--- src/rtl/bp_table_arbiter.sv ---
// Arbiter for the single-ported branch-prediction counter table: IF lookups,
// buffered MEM counter updates, global history and the table-clear sweep.
module bp_table_arbiter #(
  parameter int unsigned s_index             = 10,
  parameter int unsigned n_previous_branches = 4,
  parameter int unsigned DEPTH               = 4
) (
  input  logic                                clk,
  input  logic                                rst,
  input  logic                                if_lookup_req,
  input  logic [s_index-1:0]                  if_lookup_idx,
  output logic                                if_lookup_gnt,
  input  logic                                upd_valid,
  input  logic [s_index-1:0]                  upd_idx,
  input  logic                                upd_taken,
  input  logic [1:0]                          upd_old_ctr,
  output logic                                upd_ready,
  input  logic                                clear_req,
  output logic                                tbl_en,
  output logic                                tbl_we,
  output logic [s_index-1:0]                  tbl_addr,
  output logic [1:0]                          tbl_wdata,
  output logic [n_previous_branches-1:0]      ghr,
  output logic                                busy_clearing,
  output logic [$clog2(DEPTH+1)-1:0]          fifo_count
);

  localparam int unsigned CW       = $clog2(DEPTH + 1);
  localparam int unsigned PW       = $clog2(DEPTH);
  localparam int unsigned NH       = n_previous_branches;
  localparam int unsigned TBL_LAST = (1 << s_index) - 1;

  localparam logic [0:0] ST_CLEAR = 1'b0;
  localparam logic [0:0] ST_RUN   = 1'b1;

  typedef struct packed {
    logic [s_index-1:0] idx;
    logic               taken;
    logic [1:0]         ctr;
  } upd_t;

  logic [0:0]         state_q, state_d;
  logic [s_index-1:0] clr_ptr_q, clr_ptr_d;
  logic               en_q, en_d;
  logic               we_q, we_d;
  logic [s_index-1:0] addr_q, addr_d;
  logic [1:0]         wdata_q, wdata_d;
  logic [NH-1:0]      ghr_q, ghr_d;
  logic [CW-1:0]      count_q, count_d;
  logic [PW-1:0]      wr_ptr_q, wr_ptr_d;
  logic [PW-1:0]      rd_ptr_q, rd_ptr_d;
  upd_t               fifo_q [DEPTH];

  upd_t       head;
  logic [1:0] head_ctr_next;
  logic       full, empty, accept, deq, gnt;

  assign full   = (count_q == CW'(DEPTH));
  assign empty  = (count_q == CW'(0));
  assign accept = upd_valid && upd_ready;
  assign head   = fifo_q[rd_ptr_q];

  assign upd_ready     = !full && !clear_req;
  assign if_lookup_gnt = gnt;
  assign busy_clearing = (state_q == ST_CLEAR);
  assign tbl_en        = en_q;
  assign tbl_we        = we_q;
  assign tbl_addr      = addr_q;
  assign tbl_wdata     = wdata_q;
  assign ghr           = ghr_q;
  assign fifo_count    = count_q;

  // Saturating 2-bit counter update of the FIFO head entry
  always_comb begin
    head_ctr_next = head.ctr;
    if (head.taken) begin
      if (head.ctr != 2'd3) head_ctr_next = head.ctr + 2'd1;
    end else begin
      if (head.ctr != 2'd0) head_ctr_next = head.ctr - 2'd1;
    end
  end

  // Next-state and table-access decision for this cycle
  always_comb begin
    state_d   = state_q;
    clr_ptr_d = clr_ptr_q;
    en_d      = 1'b0;
    we_d      = 1'b0;
    addr_d    = '0;
    wdata_d   = 2'b00;
    deq       = 1'b0;
    gnt       = 1'b0;
    case (state_q)
      ST_CLEAR: begin
        en_d      = 1'b1;
        we_d      = 1'b1;
        addr_d    = clr_ptr_q;
        wdata_d   = 2'b01;
        clr_ptr_d = clr_ptr_q + s_index'(1);
        if (clr_ptr_q == s_index'(TBL_LAST)) state_d = ST_RUN;
      end
      default: begin
        if (full) begin
          deq = 1'b1;
        end else if (if_lookup_req) begin
          gnt    = 1'b1;
          en_d   = 1'b1;
          addr_d = if_lookup_idx;
        end else if (!empty) begin
          deq = 1'b1;
        end
      end
    endcase
    if (deq) begin
      en_d    = 1'b1;
      we_d    = 1'b1;
      addr_d  = head.idx;
      wdata_d = head_ctr_next;
    end
    if (clear_req) begin
      state_d   = ST_CLEAR;
      clr_ptr_d = '0;
    end
  end

  // FIFO bookkeeping and history shift at update-accept time
  always_comb begin
    count_d  = count_q + CW'(accept) - CW'(deq);
    wr_ptr_d = accept ? wr_ptr_q + PW'(1) : wr_ptr_q;
    rd_ptr_d = deq ? rd_ptr_q + PW'(1) : rd_ptr_q;
    ghr_d    = accept ? {ghr_q[NH-2:0], upd_taken} : ghr_q;
    if (clear_req) begin
      count_d  = '0;
      wr_ptr_d = '0;
      rd_ptr_d = '0;
      ghr_d    = '0;
    end
  end

  // State, pointers and registered table-interface outputs
  always_ff @(posedge clk or negedge rst) begin
    if (!rst) begin
      state_q   <= ST_CLEAR;
      clr_ptr_q <= '0;
      en_q      <= 1'b0;
      we_q      <= 1'b0;
      addr_q    <= '0;
      wdata_q   <= 2'b00;
      ghr_q     <= '0;
      count_q   <= '0;
      wr_ptr_q  <= '0;
      rd_ptr_q  <= '0;
    end else begin
      state_q   <= state_d;
      clr_ptr_q <= clr_ptr_d;
      en_q      <= en_d;
      we_q      <= we_d;
      addr_q    <= addr_d;
      wdata_q   <= wdata_d;
      ghr_q     <= ghr_d;
      count_q   <= count_d;
      wr_ptr_q  <= wr_ptr_d;
      rd_ptr_q  <= rd_ptr_d;
    end
  end

  // FIFO payload storage; validity is tracked by the count, so no reset
  always_ff @(posedge clk) begin
    if (accept) fifo_q[wr_ptr_q] <= '{idx: upd_idx, taken: upd_taken, ctr: upd_old_ctr};
  end

endmodule

--- config.mk ---
export PLATFORM = ihp-sg13g2
export DESIGN_NAME = bp_table_arbiter
export DESIGN_NICKNAME = d
export VERILOG_FILES = /design/src/rtl/bp_table_arbiter.sv
export SDC_FILE = /design/constraint.sdc
export NUM_CORES = 1
export LEC_CHECK = 0
export BUFFER_PORTS_ARGS = -buffer_cell sg13g2_buf_4
export CAP_MARGIN = 20
export CORE_ASPECT_RATIO = 0.6
export CORE_MARGIN = 20
export CORE_UTILIZATION = 60
export CTS_BUF_LIST = sg13g2_buf_4
export CTS_CLUSTER_SIZE = 6
export DETAILED_ROUTE_END_ITERATION = 10
export GPL_ROUTABILITY_DRIVEN = 0
export GPL_TIMING_DRIVEN = 0
export PLACE_DENSITY_LB_ADDON = 0.25
export SYNTH_ARGS = -nofsm -noshare
export SYNTH_HDL_FRONTEND = slang
export SYNTH_SLANG_ARGS = --single-unit
--- constraint.sdc ---
create_clock -name clk -period 1.9 [get_ports clk]
set_input_delay 0.285 -clock clk [delete_from_list [all_inputs] [get_ports clk]]
set_output_delay 0.285 -clock clk [all_outputs]
set_load 0.02 [all_outputs]
==> flow_summary.json, run 1 <==
{
  "rrSetupSlack_ns": 0.21,
  "worstPathMaxFanout": 8,
  "multi_input_area_um2": 2578,
  "diodes": 0,
  "min_period_ns": 1.692,
  "htreeDepth": 4,
  "clk_transition_reported_paths_ns": 0.04,
  "clock_latency_ns": 0.29,
  "layout_common_cells": "dfrbpq_1, buf_4, tiehi, mux2_1, buf_1",
  "rsz0062_at_grt": "false",
  "setup_slack_ns": 0.2082,
  "clockBufferDepth": 2,
  "p_per_area_nw_per_um2": 490.4,
  "min_period_over_period_pct": 89.04,
  "ys_seq_elements": 88,
  "drv_cap": 0,
  "drt-total-wl_um": 12430,
  "ant_nets": 0,
  "final.setup_skew_ns": 0.006247,
  "violations": "fanout limit",
  "worst_path_largest_cell_delay_ns": 0.35,
  "io_buffers": 50,
  "fp.coreArea_um2": 11240,
  "die_h_um": 125.1,
  "synth.distinct_cells": 34,
  "finalSetupTns_ns": 0,
  "endpoint": "fifo_q[3][8]",
  "worstHoldPathType": "input port to flop",
  "drive_above_1_share_pct": 18.71,
  "cts_setup_buffers": 0,
  "die_width_um": 181.8,
  "cts_tree": "built",
  "timing.fmax_ghz": 0.5911,
  "area_growth_pct": 20.95,
  "worstHoldStart": "upd_taken",
  "whs_ns": 0.1884,
  "critPathCaptureType": "flop",
  "antenna_found_initial": 0,
  "synth_warnings": 1,
  "grt_max_degree": 17,
  "cp.arrival_ns": 1.86,
  "rr_worst_depth": 8,
  "initial_core_util_pct": 64.42,
  "worstSetupPathType": "flop to flop",
  "vias_per_cell": 5.782,
  "pre_cts_ws_ns": 0.2213,
  "crit_start": "fifo_count[1]",
  "setup_viol": 0,
  "post_drt_wl_per_cell_um": 27.68,
  "final_common_cell": "dfrbpq_1",
  "cts-hold-fix-buffers": 0,
  "worst_pin_slew_ns": 0.4447,
  "num_vias": 2596,
  "relSlewSlack_pct": 82.26,
  "dp_hpwl_um": 9721,
  "overflow": 0,
  "dieArea_um2": 22750,
  "synth_ff_type": "dfrbpq_1",
  "drtIter0Drc": 93,
  "first_pass_iters": 4,
  "regArea_um2": 4311,
  "syn_avg_cell_area_um2": 23.74,
  "layout.nets": 471,
  "cp_slowest_cell": "o21ai_1",
  "track_usage_pct": 7.494,
  "postSynthCellCount": 305,
  "grt_pass1_vias": 2816,
  "drv_slew": 0,
  "ios": 52,
  "cts_resized": 0,
  "taps": 0,
  "row_count": 21,
  "post-route-util_pct": 77.92,
  "drc": 0,
  "vdd_drop_max_uv": 4226,
  "leakage_uw": 0.2184,
  "r2r-end": "fifo_q[3][8]",
  "synth_top_area_cell": "dfrbpq_1",
  "numCtsBuffers": 17,
  "path_cells": "or2_1, o21ai_1, nor2_2, nand3_1, buf_4, buf_16, buf_1, mux2_1",
  "r2r-start": "fifo_count[1]",
  "required_ns": 2.07,
  "status": "complete, but fails checks",
  "fillers": 427,
  "clock_sinks": 88,
  "grt_pass1_wl_um": 19120,
  "syn_area_um2": 7241,
  "cts-root-buf": "buf_4",
  "drv_fanout": 1,
  "yosysSeqAreaShare_pct": 59.54,
  "hold_viol": 0,
  "synth.area.top_cells": "dfrbpq_1, mux2_1, mux4_1, nor2_1, o21ai_1",
  "synth_top_area_share_pct": 59.54,
  "cp-start-kind": "flop"
}
how the worst min path moves through the flow:
stage	to	slack, ns	cells after the start
floorplan	clr_ptr_q[8]	0.28	2
global placement	ghr[3]	0.29	2
detailed placement	clr_ptr_q[8]	0.30	2
CTS	ghr[0]	0.17	3
global route	ghr[0]	0.16	3
finish	ghr[0]	0.19	3
flip-flops by register name (all words and copies together), names as in the netlist, 2 cells and up:
| name | flops |
|---|---|
| rd_ptr_q | 2 |
| fifo_q | 52 |
| clr_ptr_q | 10 |
| wr_ptr_q | 2 |
| tbl_addr | 10 |
| fifo_count | 3 |
| tbl_wdata | 2 |
| ghr | 4 |
worst max-delay path, delay by kind of cell (launching register included):
family	cells	cell delay, ns
AO/OA/AOI/OAI	1	0.35
buffers and inverters	3	0.44
flip-flops	1	0.24
multiplexers	1	0.22
AND/OR/NAND/NOR	3	0.32
synthesized netlist by cell type (6+ instances only):
cell type   n
nand2_1    16
dfrbpq_1   88
nor2_1     22
o21ai_1    15
mux2_1     49
mux4_1     13
a21oi_1    11
inv_1      16
buf_1       9
nand3_1     6
xnor2_1     9
a22oi_1    10
power by group:
part	internal [uW]	total (uW)	switching [uW]
Sequential	2960	3090	129
Combinational	297	468	171
Clock	339	742	403
Total	3590	4300	704
kinds of logic after synthesis:
group           Yosys count  share of synthesized area, %
simple gates             63                         7.267
other cells               1                        0.1002
xor+xnor                 14                         2.806
buf+inv                  34                         4.761
flops                    88                         59.54
compound gates           39                         5.307
mux                      66                         20.22
metal layers:
layer	up-vias	track usage, %	routed length [um]
Metal1	1378	-	-
Metal4	0	0	215
Metal2	1167	18.22	6596
Metal5	-	0	0
Metal3	51	12.45	5615
area by class of cell:
type                    instances  area share (%)
inverters                      17           1.077
tie cells                      52           4.309
clock buffers                  17           2.817
plain buffers                  17           2.859
multi-input cells             182           29.44
clock inverters                 8          0.4972
flip-flops and latches         88           49.22
repair buffers                 68           9.778
metrics by stage:
stage | power (uW) | area, um2 | std cells
floorplan | 3408 | 7611 | 356
global placement | 3549 | 8337 | 406
detailed placement | 3587 | 8468 | 424
CTS | 4312 | 8758 | 449
global route | 4440 | 8758 | 449
finish | 4295 | 8758 | 449
Power figures use the tool's default switching activity.
==> run 2: changes to the inputs <==
Settings changed: CORE_ASPECT_RATIO 0.6 to 1.1.
==> run 2 against run 1 <==
The flow still finishes with violations (fanout limit). Critical path depth down 1. Largest cell class unchanged. Wire length down 3.3%. Critical path type unchanged. Sequential cell count is the same. Worst hold slack improved by 0.0082 ns. Largest power group unchanged. Clock power down 1%. Sequential power is essentially flat. Final cell count is the same. Total power down 0.36%.
==> flow_summary.json, run 2 (synthesized netlist as in run 1, its figures left out) <==
{
  "status": "complete, but fails checks",
  "violations": "fanout limit",
  "setup_slack_ns": 0.2173,
  "drv_fanout": 1,
  "wl_metal3_um": 5295,
  "design_area_um2": 8758,
  "clockBufferDepth": 2,
  "largest_register": "fifo_q",
  "p_switching_uw": 688.1,
  "cp_slowest_cell": "dfrbpq_1",
  "dp_hpwl_um": 9430,
  "finalSetupTns_ns": 0,
  "antenna_found_initial": 0,
  "area_growth_pct": 20.95,
  "critPathCaptureType": "flop",
  "drtIter0Drc": 130,
  "die_h_um": 155.2,
  "pre_cts_ws_ns": 0.2288,
  "die_width_um": 144.7,
  "p_sw_share_pct": 16.08,
  "top_layer": "Metal4",
  "grt_pass1_vias": 2836,
  "required_ns": 2.07,
  "min_period_ns": 1.683,
  "cts_setup_buffers": 0,
  "drt-total-wl_um": 12020,
  "path_cells": "or2_1, o21ai_1, nor3_2, nor2b_2, buf_8, buf_1, mux2_1",
  "drc": 0,
  "grt_pass1_wl_um": 18910,
  "hold_viol": 0,
  "wl_metal2_um": 6532,
  "fp.coreArea_um2": 11420,
  "numCtsBuffers": 17,
  "crit_start": "fifo_count[0]",
  "regArea_um2": 4311,
  "clock_latency_ns": 0.29,
  "power_frac_clock_pct": 17.1,
  "row_count": 29,
  "worstHoldPathType": "input port to flop",
  "cp-start-kind": "flop",
  "worstSetupPathType": "flop to flop",
  "p_per_area_nw_per_um2": 488.7,
  "route.metal4.wl_um": 191,
  "taps": 0,
  "overflow": 0,
  "worst_pin_slew_ns": 0.3869,
  "layout.nets": 471,
  "relSlewSlack_pct": 84.57,
  "r2r-start": "fifo_count[0]",
  "diodes": 0,
  "ios": 52,
  "htreeDepth": 4,
  "largest_reg_flops": 52,
  "cts-hold-fix-buffers": 0,
  "initial_core_util_pct": 63.42,
  "leakage_uw": 0.2307,
  "clock_sinks": 88,
  "cts-root-buf": "buf_4",
  "final_common_cell": "dfrbpq_1",
  "cp.arrival_ns": 1.85,
  "io_buffers": 50,
  "worst_path_largest_cell_delay_ns": 0.26,
  "setup_viol": 0,
  "timing.fmax_ghz": 0.5943,
  "num_vias": 2655,
  "dieArea_um2": 22470,
  "grt_max_degree": 17,
  "worstHoldStart": "upd_old_ctr[0]",
  "multi_input_area_um2": 2578,
  "worstPathMaxFanout": 8,
  "layout_common_cells": "dfrbpq_1, buf_4, tiehi, mux2_1, buf_1",
  "drive_above_1_share_pct": 18.71,
  "rsz0062_at_grt": "false",
  "first_pass_iters": 4,
  "post_drt_wl_per_cell_um": 26.77,
  "cts_resized": 0,
  "ant_nets": 0,
  "final.setup_skew_ns": 0.005360,
  "whs_ns": 0.1967,
  "vias_per_cell": 5.913,
  "seqPwrFrac_pct": 72.1,
  "placed_area_um2": 8468,
  "vdd_drop_max_uv": 3439,
  "cts_tree": "built",
  "drv_slew": 0,
  "drv_cap": 0,
  "min_period_over_period_pct": 88.57,
  "p_comb_share_pct": 10.8,
  "clk_transition_reported_paths_ns": 0.05,
  "p_int_uw": 3592,
  "fillers": 432,
  "track_usage_pct": 7.669
}
[run 2: layer usage]
| metal | global-route usage [%] | vias to the layer above |
|---|---|---|
| Metal5 | 0 | - |
| Metal3 | 11.96 | 38 |
| Metal1 | - | 1378 |
| Metal2 | 19.75 | 1239 |
| Metal4 | 0 | 0 |
[run 2: cell type report]
type                       instances  share of cell area (%)
buffer                            17                   2.859
inverter                          17                   1.077
clock buffer                      17                   2.817
timing repair buffer              68                   9.778
tie                               52                   4.309
sequential                        88                   49.22
multi-input combinational        182                   29.44
clock inverter                     8                  0.4972
[run 2: worst paths after layout]
path                                end  slack (ns)  depth (start not counted)
max                        fifo_q[0][3]        0.22                          7
min                        fifo_q[1][0]        0.20                          2
max reg2reg                fifo_q[0][3]        0.22                          7
min reg2reg                      ghr[3]        0.30                          2
max in group asynchronous        ghr[0]        0.99                          4
min in group asynchronous        tbl_we        0.31                          2
[run 2: critical path: cells and delay by family, from the launching register on]
family / cells / cell delay [ns]
AO/OA/AOI/OAI: 1 / 0.18
buffers and inverters: 2 / 0.37
flip-flops: 1 / 0.26
multiplexers: 1 / 0.22
AND/OR/NAND/NOR: 3 / 0.52
[run 2: through the flow]
step                      instances  power, uW  util, %
after CTS                       449       4298    76.70
after global placement          406       3541    73.02
after floorplan                 356       3408        -
after detailed placement        424       3577    74.16
after global routing            449       4429    76.70
final                           449       4280    76.70
[run 2: power by group through the flow]
| stage | logic, uW | registers, uW | clock network [uW] |
|---|---|---|---|
| after floorplan | 334 | 3070 | 0 |
| after global placement | 436 | 3110 | 0 |
| after detailed placement | 459 | 3120 | 0 |
| after CTS | 464 | 3090 | 749 |
| after global routing | 501 | 3100 | 826 |
| final | 463 | 3080 | 733 |
==> run 3: changes to the inputs <==
Settings changed: ABC_AREA from default to 1.
==> run 3 against run 2 <==
The flow still finishes with violations (fanout limit). Sequential power is essentially flat. Total power shrank 0.75%. Final area rose by 2.5%. Die area up 1.2%. Clock-buffer cell count did not move. Sequential cell count unchanged. Clock skew is 0.0014 ns higher. Global-route usage rose by 1.5 points. Via count is 34% higher. Worst hold slack worse by 0.034 ns. Non-clock buffer count grew 17. Critical path type is now flop to output port.
==> flow_summary.json, run 3 <==
{
  "grt_pass1_wl_um": 23090,
  "vias_per_cell": 5.881,
  "fillers": 528,
  "initial_core_util_pct": 61.70,
  "min_period_ns": 1.772,
  "drv_cap": 0,
  "fin_cells": 603,
  "ys_seq_elements": 88,
  "area_growth_pct": 22.08,
  "critPathBufInv": 8,
  "min_period_over_period_pct": 93.26,
  "relSlewSlack_pct": 90.16,
  "synth_ff_type": "dfrbpq_1",
  "die_width_um": 145.6,
  "drc": 0,
  "worst_pin_slew_ns": 0.2468,
  "p_per_area_nw_per_um2": 473.0,
  "clockBufferDepth": 2,
  "synth_comb_area_leader": "simple AND/OR/NAND/NOR gates",
  "cp.arrival_ns": 1.49,
  "worstPathMaxFanout": 8,
  "synth_warnings": 1,
  "timing.fmax_ghz": 0.5643,
  "final.setup_skew_ns": 0.006747,
  "yosysSeqAreaShare_pct": 58.61,
  "drt-total-wl_um": 14790,
  "vdd_drop_max_uv": 3729,
  "row_count": 30,
  "p_comb_share_pct": 10.4,
  "cp-start-kind": "flop",
  "synthXorXnorAreaFrac_pct": 0.1973,
  "p_sw_share_pct": 18.37,
  "track_usage_pct": 9.195,
  "postSynthCellCount": 448,
  "synth_top_area_cell": "dfrbpq_1",
  "layout.nets": 625,
  "required_ns": 1.62,
  "setup_viol": 0,
  "synthMuxAreaShare_pct": 0.4934,
  "path_delay_family": "buffers and inverters",
  "syn_avg_cell_area_um2": 16.42,
  "synth_commonest_cells": "nand2_1, dfrbpq_1, o21ai_1",
  "violations": "fanout limit",
  "crit_cells": 9,
  "fp.coreArea_um2": 11920,
  "final_common_cell": "nand2_1",
  "numCtsBuffers": 17,
  "status": "complete, but fails checks",
  "wl_metal3_um": 5797,
  "antenna_found_initial": 0,
  "p_int_uw": 3467,
  "io_buffers": 51,
  "synth.distinct_cells": 26,
  "largest_reg_flops": 52,
  "die_h_um": 156.1,
  "syn_area_um2": 7356,
  "diodes": 0,
  "clock_latency_ns": 0.29,
  "hold_viol": 0,
  "top_layer": "Metal5",
  "cpMostUsedCell": "buf_2",
  "finalSetupTns_ns": 0,
  "path_cells": "buf_2, buf_2, inv_2, buf_2, buf_2, nor3_2, buf_2, buf_4, buf_4",
  "first_pass_iters": 4,
  "cts_tree": "built",
  "p_switching_uw": 780.3,
  "dp.cells": 578,
  "wl_metal2_um": 7982,
  "hold_depth": 3,
  "drtIter0Drc": 200,
  "synthSimpleGateAreaFrac_pct": 20.33,
  "drv_fanout": 1,
  "worst_path_largest_cell_delay_ns": 0.18,
  "cp_slowest_cell": "dfrbpq_1",
  "rr_worst_depth": 11,
  "post_drt_wl_per_cell_um": 24.52,
  "htreeDepth": 4,
  "yosysMostFrequentCell": "nand2_1",
  "layout_common_cells": "nand2_1, dfrbpq_1, buf_4, o21ai_1, tiehi",
  "synth_top_area_share_pct": 58.61,
  "synth_compound_area_share_pct": 14.72,
  "grt_pass1_vias": 3498,
  "dieArea_um2": 22730,
  "critPathCaptureType": "output port",
  "drv_slew": 0,
  "ant_nets": 0,
  "dp_hpwl_um": 11590,
  "route.metal4.wl_um": 949,
  "worstHoldPathType": "input port to flop",
  "worstSetupPathType": "flop to output port",
  "seqPwrFrac_pct": 71.9,
  "leakage_uw": 0.2375,
  "power_frac_clock_pct": 17.7,
  "num_vias": 3546,
  "clk_transition_reported_paths_ns": 0.05,
  "drive_above_1_share_pct": 17.58,
  "clock_sinks": 88,
  "overflow": 0,
  "taps": 0,
  "grt_max_degree": 17,
  "largest_register": "fifo_q",
  "synth.area.top_cells": "dfrbpq_1, nand2_1, o21ai_1, a21oi_1, nor2_1",
  "cts-root-buf": "buf_4",
  "ios": 52
}
-- run 3: cells by family (layout without fill, tap and decap cells) --
kind of cell    after synthesis  after routing
compound gates              114            114
buf+inv                      56            160
simple gates                186            186
flops                        88             88
xor+xnor                      1              1
mux                           2              2
other cells                   1             52
-- run 3: worst paths after layout --
path	end	slack, ns	startpoint
setup / recovery	if_lookup_gnt	0.13	state_q
hold / removal	fifo_q[3][2]	0.16	upd_taken
setup reg to reg	fifo_q[3][1]	0.24	fifo_count[1]
hold reg to reg	fifo_q[2][3]	0.29	fifo_q[2][3]
max in group asynchronous	tbl_wdata[0]	1.00	rst
min in group asynchronous	wr_ptr_q[0]	0.33	rst
-- run 3: timing repair --
action	CTS	global route
setup buffers	0	0
resized for setup	4	2
hold buffers	0	0
setup endpoints to repair	1	1
-- run 3: routing by layer --
metal / vias to the layer above / GRT usage (%)
Metal1: 1795 / -
Metal4: 7 / 0.4771
Metal3: 122 / 12.51
Metal5: - / 0
Metal2: 1622 / 25.70
-- run 3: area by class of cell --
type	count	area, um2	area share [%]
Clock buffer	17	246.8	2.748
Sequential cell	88	4311	48.01
Inverter	33	192.3	2.142
Buffer	23	217.7	2.425
Clock inverter	8	43.55	0.4849
Timing Repair Buffer	79	954.4	10.63
Tie cell	52	377.4	4.203
Multi-Input combinational cell	303	2636	29.36
-- run 3: worst min-delay path: stages --
cell and delay, ns:
buf_4 0.06, nand2_2 0.03, o21ai_1 0.04
-- run 3: power groups by stage --
stage          logic [uW]  clock network (uW)  registers, uW
6_report              443                 752           3050
5_1_grt               498                 823           3070
4_1_cts               438                 760           3050
3_5_place_dp          435                   0           3080
3_3_place_gp          402                   0           3070
2_1_floorplan         285                   0           3060
-- run 3: stage by stage --
step	utilization (%)	total power (uW)	instance area (um2)	hold WS, ns	setup WS, ns
floorplan	-	3340	7726	0.2676	0.7245
global placement	71.02	3472	8466	0.2772	0.4982
detailed placement	72.72	3518	8669	0.2811	-0.001799
CTS	75.27	4249	8972	0.1471	0.02254
global route	75.33	4392	8979	0.1291	-0.002808
finish	75.33	4248	8979	0.1630	0.1280
